**src/rtl/fifo_arb_pkg.sv**
```systemverilog
// Shared types and default parameters for the FIFO write-port arbiter.
package fifo_arb_pkg;

  typedef enum logic {IDLE, XFER} state_t;

  localparam int DEF_N         = 4;
  localparam int DEF_W         = 9;
  localparam int DEF_BURST_MAX = 4;
  localparam int STAT_W        = 16;

endpackage

```
**src/rtl/rr_pick.sv**
```systemverilog
// Rotating-priority encoder: first set request after last_gnt, wrapping modulo N.
module rr_pick
  import fifo_arb_pkg::*;
#(
  parameter  int N  = DEF_N,
  localparam int IW = $clog2(N)
) (
  input  logic [N-1:0]  req,
  input  logic [IW-1:0] last_gnt,
  output logic [IW-1:0] pick,
  output logic          any_req
);

  // Scan last_gnt+1 .. last_gnt+N so the most recent winner has lowest priority.
  always_comb begin : scan
    logic          found;
    logic [IW-1:0] idx;
    pick  = '0;
    found = 1'b0;
    idx   = '0;
    for (int k = 1; k <= N; k++) begin
      idx = IW'((int'(last_gnt) + k) % N);
      if (!found && req[idx]) begin
        pick  = idx;
        found = 1'b1;
      end
    end
  end

  assign any_req = |req;

endmodule

```
**src/rtl/fifo_wr_arbiter.sv**
```systemverilog
// Round-robin burst arbiter sharing one FIFO write port among N producers.
// Optional per-client write counters are built when FIFO_ARB_STATS_EN is defined.
module fifo_wr_arbiter
  import fifo_arb_pkg::*;
#(
  parameter  int N         = DEF_N,
  parameter  int W         = DEF_W,
  parameter  int BURST_MAX = DEF_BURST_MAX,
  localparam int GW        = $clog2(N),
  localparam int BW        = $clog2(BURST_MAX) + 1
) (
  input  logic            clk,
  input  logic            rstp,
  input  logic [N-1:0]    req_valid,
  input  logic [N*W-1:0]  req_data,
  output logic [N-1:0]    req_ready,
  input  logic            fifo_fullp,
  output logic            fifo_writep,
  output logic [W-1:0]    fifo_data,
  output logic [GW-1:0]   grant_id,
  output logic            busy
`ifdef FIFO_ARB_STATS_EN
  ,
  input  logic            stat_clr,
  output logic [N*STAT_W-1:0] stat_cnt
`endif
);

  state_t          state, state_nxt;
  logic [GW-1:0]   grant_nxt, last_gnt, last_nxt, pick;
  logic [BW-1:0]   beat_cnt, beat_nxt;
  logic            busy_nxt, any_req, cur_valid;

  rr_pick #(.N(N)) u_pick (
    .req      (req_valid),
    .last_gnt (last_gnt),
    .pick     (pick),
    .any_req  (any_req)
  );

  // Outputs are purely combinational so the FIFO write lands on the same edge as the handshake.
  always_comb begin
    state_nxt   = state;
    grant_nxt   = grant_id;
    last_nxt    = last_gnt;
    beat_nxt    = beat_cnt;
    busy_nxt    = busy;
    req_ready   = '0;
    fifo_writep = 1'b0;
    fifo_data   = '0;
    cur_valid   = req_valid[grant_id];
    case (state)
      IDLE: begin
        if (any_req) begin
          state_nxt = XFER;
          grant_nxt = pick;
          busy_nxt  = 1'b1;
          beat_nxt  = '0;
        end
      end
      XFER: begin
        req_ready[grant_id] = !fifo_fullp;
        if (!cur_valid) begin
          state_nxt = IDLE;
          last_nxt  = grant_id;
          busy_nxt  = 1'b0;
          beat_nxt  = '0;
        end else if (!fifo_fullp) begin
          fifo_writep = 1'b1;
          fifo_data   = req_data[int'(grant_id)*W +: W];
          if (beat_cnt == BW'(BURST_MAX - 1)) begin
            state_nxt = IDLE;
            last_nxt  = grant_id;
            busy_nxt  = 1'b0;
            beat_nxt  = '0;
          end else begin
            beat_nxt = beat_cnt + 1'b1;
          end
        end
      end
      default: state_nxt = IDLE;
    endcase
  end

  // last_gnt resets to N-1 so the first arbitration after reset favours client 0.
  always_ff @(posedge clk or posedge rstp) begin
    if (rstp) begin
      state    <= IDLE;
      grant_id <= '0;
      last_gnt <= GW'(N - 1);
      beat_cnt <= '0;
      busy     <= 1'b0;
    end else begin
      state    <= state_nxt;
      grant_id <= grant_nxt;
      last_gnt <= last_nxt;
      beat_cnt <= beat_nxt;
      busy     <= busy_nxt;
    end
  end

`ifdef FIFO_ARB_STATS_EN
  for (genvar i = 0; i < N; i++) begin : g_stat
    logic [STAT_W-1:0] cnt;
    // Saturating count; clear takes precedence over a same-cycle write.
    always_ff @(posedge clk or posedge rstp) begin
      if (rstp) begin
        cnt <= '0;
      end else if (stat_clr) begin
        cnt <= '0;
      end else if (fifo_writep && (grant_id == GW'(i)) && (cnt != '1)) begin
        cnt <= cnt + 1'b1;
      end
    end
    assign stat_cnt[i*STAT_W +: STAT_W] = cnt;
  end
`else
  // Statistics disabled: no counters are built.
`endif

endmodule

```
**config.mk**
```make
export PLATFORM = asap7
export DESIGN_NAME = fifo_wr_arbiter
export DESIGN_NICKNAME = d
export VERILOG_FILES = /design/src/rtl/fifo_arb_pkg.sv /design/src/rtl/rr_pick.sv /design/src/rtl/fifo_wr_arbiter.sv
export SDC_FILE = /design/constraint.sdc
export NUM_CORES = 1
export LEC_CHECK = 0
export ABC_AREA = 1
export ABC_CLOCK_PERIOD_IN_PS = 172
export BUFFER_PORTS_ARGS = -buffer_cell BUFx2_ASAP7_75t_R
export CAP_MARGIN = 20
export CORE_ASPECT_RATIO = 0.6
export CORE_MARGIN = 1.2
export CORE_UTILIZATION = 45
export CORNER = BC
export CTS_CLUSTER_SIZE = 8
export DETAILED_ROUTE_END_ITERATION = 16
export GPL_TIMING_DRIVEN = 0
export PLACE_DENSITY = 0.79
export SYNTH_ARGS = -nofsm -noshare
export SYNTH_HDL_FRONTEND = slang
export SYNTH_SLANG_ARGS = --single-unit
```
**constraint.sdc**
```tcl
# times in ps, capacitances in fF
create_clock -name clk -period 172 [get_ports clk]
set_clock_uncertainty 20 [all_clocks]
set_input_delay 8.6 -clock clk [delete_from_list [all_inputs] [get_ports clk]]
set_output_delay 8.6 -clock clk [all_outputs]
set_load 5 [all_outputs]
```
==> run metrics, run 1 <==
first-pass detailed-route iteration total=4; largest net degree at the start of global routing=11; core area=37.4 um2; Max Buffers Root-to-Sink=2; Adder-Cell Fraction of Synth Area=0%; die height=7.33 um; Post-Place Cells=between 200 and 300; clk slew on worst S/H paths=around 14 ps; Yosys top cell area share=a little under a fifth; H-Tree Depth=1; CP delay by family, top=buffers and inverters; Mapped Cells=between 150 and 200; Reg2Reg Setup Slack=-32 ps; Area contributors post-synth=DFFASRHQNx1 19%, NAND2x1 14%, AO22x1 13%; syn avg cell area=0.118 um2; final setup margin=-57.3 ps; Synthesis Warnings=1; Compound-Gate Fraction of Synth Area=a little under a third; Synth Cell Area=between 15 and 20 um2; final number of setup-violating endpoints=23; Net count, final=295; Skew-Pair Late Insertion Delay=around 29 ps; Die X=10.6 um; share of cells above drive strength 1=a little under three fifths; status=complete, but fails checks; Worst-Margin Slew=roughly 43 ps; Slew headroom=86.6%; CP Data Arrival Time=201 ps; Vias/cell=~6; post-synth top area cell=DFFASRHQNx1; gr usage total=approximately 8%; Final Hold Fails=0; RD Place Congestion=approximately 0.54; Layout area overhead=55.3%; CP peak stage delay=~43 ps; fillers=~190; max_cap viols=0; Hold Crit Depth=6; Slew Limit Fails=0; Worst Min Path Start=fifo_fullp; post-synthesis sequential area ratio=18.7%; required time worst endpoint=approximately 140 ps; drt first-iter violations=27; Initial Util=48.7%; post-synthesis simple-gate area fraction=38.0%; PwrDens=51800 nW/um2; Top cell by count, worst path=BUFx6f; post-route insts no fill=285; WHS Endpoint=last_gnt[0]$_DFFE_PP1P_; CP max-delay cell=DFFASRHQNx1; CP cell instances=BUFx6f > INVx5 > NOR2x2 > NAND2x2 > NAND2x2 > OAI21x1 > NOR2x2 > BUFx6f > OA21x2 > BUFx6f; die area=between 70 and 80 um2; #FFs+latches synth=9; synth cell count leaders=29 x NAND2x1, 18 x AO22x1, 16 x INVx1, 13 x NOR2x1, 12 x OAI21x1; post-route ant nets=0; Cell Rows=17; Vias=1722; CP max FO=5; CTS sink cnt=9; maximum vdd drop=12800 uV; Crit Path Class=reg -> out; CTS tree=built; drt wl/cell=~1.8 um; Synth cell types=24; most common cell in the netlist=NAND2x1; Min-Delay Path Class=in -> reg; clk root buf=BUFx2; xor/xnor share of the synthesized area=1.76%; Crit Reg-Reg Startpoint=grant_id[0]$_DFFE_PP0P_; wirelength, routed=between 500 and 600 um; Final HPWL DP=382 um; number of global-route vias before repair=approximately 1.6k; r2r endpoint=beat_cnt[0]$_DFFE_PP0P_; largest family of logic cells by synthesized area=simple AND/OR/NAND/NOR gates; DRC Markers=0; failing checks=negative setup slack; I/O pin count=60; worst r2r path cells=9; crit path buf inv count=4; Antenna diodes=0; Tcrit/Tclk final=133%; Max Clock Freq=between 4000 and 5000 MHz; final instance area=between 20 and 30 um2; Setup crit start kind=register; cts bufs inserted=3; top_reg_cell synth=DFFASRHQNx1; DP Worst Slack=-48.5 ps; Synth async-reset ratio=between 90% and 100%; PortBufs=about 60; GRT overflow=0; Final Critical Period=between 200 and 250 ps; RSZ-0062 raised after global routing=true; first-pass GRT wire length=approximately 770 um; Lkg Pwr=18.4 nW; area of placed instances=between 20 and 25 um2; Worst Setup End Kind=output port
==> per-stage QoR <==
step | power, mW | utilization, % | hold slack, ps | setup TNS, ps
final | 1.46 | 75.6 | 4.65 | -853
after global routing | 1.52 | 75.6 | 4.79 | -1006
after CTS | 1.38 | 73.0 | 2.14 | -819
after detailed placement | 1.13 | 63.8 | 1.19 | -762
after global placement | 1.13 | 63.8 | 0.909 | -758
after floorplan | 0.995 | - | -13.9 | -512
==> where the power goes <==
part	internal [mW]	switching, mW
registers	0.130	0.0287
logic	0.572	0.675
clock network	0.0308	0.0281
total	0.732	0.732
==> area by class of cell <==
cell class | count | area, um2 | share of cell area [%]
timing repair buffer | 87 | 7.95 | 28.1
tap | 34 | 0.991 | 3.50
inverter | 19 | 1.04 | 3.66
buffer | 5 | 0.773 | 2.73
clock buffer | 4 | 0.292 | 1.03
tie | 9 | 0.394 | 1.39
sequential | 9 | 3.41 | 12.1
multi-input combinational | 118 | 13.5 | 47.6
==> metal layers <==
metal / GRT usage, % / vias up / routed length [um]
M4: 1.98 / 32 / 68
M2: 20.2 / 879 / 213
M7: 0 / - / 0
M5: 2.88 / 0 / 32
M6: 0 / 0 / 0
M3: 13.0 / 122 / 203
M1: - / 689 / -
==> cells by family (layout without fill, tap and decap cells) <==
family                    count (synthesis)  count (layout)
AOI/OAI and AO/OA                        49              49
xor gates and xnor gates                  2               2
buffers and inverters                    26             115
DFF                                       9               9
other                                     1               9
and+or+nand+nor                          67              67
==> worst reg2reg max path: cells and delay by family, from the launching register on <==
kind	cells	stage delay, ps
compound gates	2	34
buf+inv	2	33
flops	1	43
simple gates	5	61
==> repair_timing <==
action                                  in CTS  in global routing
cloned                                       1                  1
endpoints found under the setup margin      23                 23
resized for setup                           49                 22
setup buffers                               13                  7
endpoints found under the hold margin       13                  0
hold buffers                                 7                  0
pin swaps                                   17                 12
==> cell usage in the layout (no fill, tap or decap), drive strengths merged <==
cell type / count
INV: 19
AOI21: 8
NOR3: 1
DFFASRHQN: 9
OAI21: 12
NAND2: 37
OR2: 2
OA21: 10
NOR2: 19
AO21: 1
NAND3: 2
AO22: 18
AND2: 6
BUF: 96
TIEHI: 9
XNOR2: 1
XOR2: 1
==> state kept, by name, summed over array words and instances, names as in the netlist <==
register and count:
beat_cnt 3, grant_id 2, last_gnt 2, busy 1
state 1
==> how the worst max path moves through the flow <==
stage / from / slack [ps] / end / cells past startpoint
finish: grant_id[1]$_DFFE_PP0P_ / -57 / fifo_data[5] / 10
global route: grant_id[1]$_DFFE_PP0P_ / -65 / fifo_data[5] / 10
CTS: grant_id[1]$_DFFE_PP0P_ / -57 / fifo_data[1] / 10
detailed placement: grant_id[1]$_DFFE_PP0P_ / -49 / fifo_data[2] / 9
global placement: grant_id[1]$_DFFE_PP0P_ / -49 / fifo_data[2] / 9
floorplan: grant_id[1]$_DFFE_PP0P_ / -33 / fifo_data[0] / 8
Power figures use the tool's default switching activity.
==> inputs of run 2 (changes only) <==
Settings changed: ABC_AREA 1 to 0, ABC_CLOCK_PERIOD_IN_PS 172 to unset, CORE_UTILIZATION 45 to 43, PLACE_DENSITY 0.79 to 0.78.
==> run 2 against run 1 <==
  * The flow still finishes with violations (negative setup slack)
  * Largest power group unchanged
  * Combinational power fell by 14%
  * Cell count shrank 4.6%
  * Via count grew 2.3%
  * Count of clock-buffer cells in the layout unchanged
  * Worst hold slack lost 3.3 ps
  * Sequential share of layout area increased by 1.2 points
  * Clock power down 2%
  * Synthesized cell count fell by 7.8%
==> run metrics, run 2 <==
status=complete, but fails checks; failing checks=negative setup slack; r2r endpoint=busy$_DFFE_PP0P_; Die X=10.2 um (-3.9%); Most flops, register=beat_cnt; wire length on M4=62 um (-8.8%); Lkg Pwr=17.5 nW (-5.0%); Max Buffers Root-to-Sink=2 (unchanged); share of cells above drive strength 1=64.2% (+8.8 points); RSZ-0062 raised after global routing=true; Synth Cell Area=15.7 um2 (-14%); Mapped Cells=142 (-7.8%); Critical Path End=fifo_data[1]; Vias=1762 (+2.3%); commonest cells after routing, fill and taps aside=61 x BUFx2, 26 x AO21x1, 20 x BUFx3, 18 x AND2x2; Skew-Pair Late Insertion Delay=29 ps (about the same); syn avg cell area=0.111 um2 (-6.6%); Crit Reg-Reg Startpoint=grant_id[1]$_DFFE_PP0P_; die area=72.2 um2 (-7.2%); post-route ant nets=0 (unchanged); PwrDens=50100 nW/um2 (-3.2%); Slew headroom=84.6% (-2.0 points); Worst-Margin Slew=49.4 ps (+6.47 ps); CP startpoint=grant_id[1]$_DFFE_PP0P_; Cell Rows=16 (-1); cts bufs inserted=3 (unchanged); Slew Limit Fails=0 (unchanged); gr usage total=8.62% (+0.83 points); synth cell count leaders=26 x AO21x1, 20 x AND2x2, 13 x INVx1, 13 x OA211x2, 9 x DFFASRHQNx1; final core occ=76.9% (+1.3 points); Min-Delay Path Class=in -> reg; Reg2Reg Setup Slack=-34 ps (-2 ps); sequential cell area=3.41 um2 (unchanged); commonest non-fill, non-tap cell in the layout=BUFx2; max_cap viols=0 (unchanged); WL M2=171 um (-20%); wirelength, routed=486 um (-6.2%); Area contributors post-synth=DFFASRHQNx1 22%, AO21x1 14%, AND2x2 11%; Synth cell types=27 (+13%); CP max-delay cell=DFFASRHQNx1; DR top layer=M5; core area=33.4 um2 (-11%); CP cell instances=BUFx6f > NAND2x1 > OA211x2 > NOR2x2 > AND2x4 > OA211x2 > BUFx6f; Synthesis Warnings=1 (unchanged); Setup crit start kind=register; drt first-iter violations=20 (-26%); CTS sink cnt=9 (unchanged); top_reg_cell synth=DFFASRHQNx1; maximum vdd drop=11000 uV (-14%); #FFs+latches synth=9 (unchanged); clk slew on worst S/H paths=13 ps (about the same); Tcrit/Tclk final=136% (+2.3 points); Layout area overhead=63.4%; clk root buf=BUFx2; Final Hold Fails=0 (unchanged); post-route insts no fill=272 (-4.6%); post-synth top area cell=DFFASRHQNx1; worst hold margin=1.33 ps (-3.32 ps); CP max FO=5 (unchanged); die height=7.08 um (-3.4%); I/O pin count=60 (unchanged); Largest regs=beat_cnt x3, grant_id x2, last_gnt x2; Net count, final=284 (-3.7%); Vias/cell=6.48 (+7.2%); Worst Setup End Kind=output port; Crit Path Class=reg -> out; Initial Util=47.1% (-1.6 points); Antenna diodes=0 (unchanged); RD Place Congestion=0.549 (+1.8%); Max Clock Freq=4290 MHz (-1.7%); fillers=177 (-4.8%); M3 routed wirelength=221 um (+8.9%); Yosys top cell area share=21.7% (+3.0 points); DP Worst Slack=-32.7 ps (+15.8 ps); required time worst endpoint=143 ps (about the same); DRC Markers=0 (unchanged); final number of setup-violating endpoints=22 (-4.3%); worst r2r path cells=7 (-2); Final Critical Period=233 ps (+4.02 ps); Multi-input gate area=11.0 um2 (-18%); GRT overflow=0 (unchanged); Synth async-reset ratio=100% (unchanged); first-pass detailed-route iteration total=2 (-2); most common cell in the netlist=AO21x1; Post-Place Cells=241 (-5.5%); Largest register FFs=3 (unchanged); CP peak stage delay=47 ps (+5 ps); number of global-route vias before repair=1716 (+6.4%); post-synthesis sequential area ratio=21.7% (+3.0 points); largest net degree at the start of global routing=11 (unchanged); H-Tree Depth=1 (unchanged); Final HPWL DP=358 um (-6.2%); PortBufs=59 (unchanged); first-pass GRT wire length=784 um (+2.2%); final setup margin=-61.3 ps (-4.02 ps); drt wl/cell=1.79 um (-1.7%); CTS tree=built; CP Data Arrival Time=205 ps (+4 ps)
==> run 2: cell count changes after synthesis, sizes merged, moves of 5 or more <==
cell,before,now
OR3,0,6
NAND2,37,4
AO21,1,26
OR2,2,9
INV,19,13
OA211,0,13
NOR2,19,6
AO22,18,1
AND3,0,5
OA21,10,5
AND2,6,21
OAI21,12,1
==> run 2: worst min path at each step <==
stage	cells after the start	slack, ps	endpoint	startpoint
6_report	4	1	grant_id[1]$_DFFE_PP0P_	req_valid[1]
5_1_grt	4	1	grant_id[1]$_DFFE_PP0P_	req_valid[1]
4_1_cts	4	0.8	grant_id[1]$_DFFE_PP0P_	req_valid[1]
3_5_place_dp	2	1	state$_DFF_PP0_	rstp
3_3_place_gp	2	1	state$_DFF_PP0_	rstp
2_1_floorplan	1	-14	beat_cnt[0]$_DFFE_PP0P_	rstp
==> run 2: logic make-up (layout without fill, tap and decap cells) <==
family                 after synthesis  count (layout)  synth area share [%]
AO/OA/AOI/OAI                       55              55                  35.8
AND/OR/NAND/NOR                     54              55                  31.9
buffers and inverters               23             112                  10.2
flip-flops                           9               9                  21.7
other                                1               9                 0.279
==> run 2: cell type report <==
cell class                      count  area share, %
Buffer                             10           6.19
Clock buffer                        4           1.14
Inverter                           13           2.50
Multi-Input combinational cell    110           43.0
Sequential cell                     9           13.3
Tap cell                           32           3.64
Tie cell                            9           1.53
Timing Repair Buffer               85           28.8
==> run 2: where the power goes <==
group | internal (mW) | switching [mW] | leakage (nW) | total, mW
Sequential | 0.124 | 0.0260 | 1.03 | 0.150
Combinational | 0.604 | 0.474 | 16.3 | 1.08
Clock | 0.0307 | 0.0270 | 0.174 | 0.0577
Total | 0.759 | 0.527 | 17.5 | 1.29
==> run 2: metal layers <==
metal | track usage, % | vias to the layer above
M1 | - | 683
M2 | 18.1 | 895
M3 | 17.5 | 145
M4 | 2.93 | 39
M5 | 3.40 | 0
M6 | 0 | 0
M7 | 0 | -
==> run 2: stage by stage <==
step	area [um2]	total power, mW	setup TNS (ps)
after floorplan	16.3	0.829	-135
after global placement	21.5	0.951	-337
after detailed placement	21.5	0.961	-370
after CTS	25.3	1.25	-823
after global routing	25.7	1.33	-1018
final	25.7	1.29	-886
==> run 2: critical path, delay by kind of cell (launching register included) <==
family / cells / cell delay (ps)
AOI/OAI and AO/OA: 2 / 53
buffers and inverters: 2 / 34
and+or+nand+nor: 3 / 38
DFF: 1 / 47
==> run 2: repair_timing <==
| action | in CTS | in global routing |
|---|---|---|
| gates resized for setup | 49 | 4 |
| hold buffers | 9 | 0 |
| gates cloned | 4 | 0 |
| setup buffers | 11 | 4 |
| pin swaps | 8 | 4 |
| endpoints found under the hold margin | 12 | 0 |
| setup endpoints to repair | 23 | 24 |
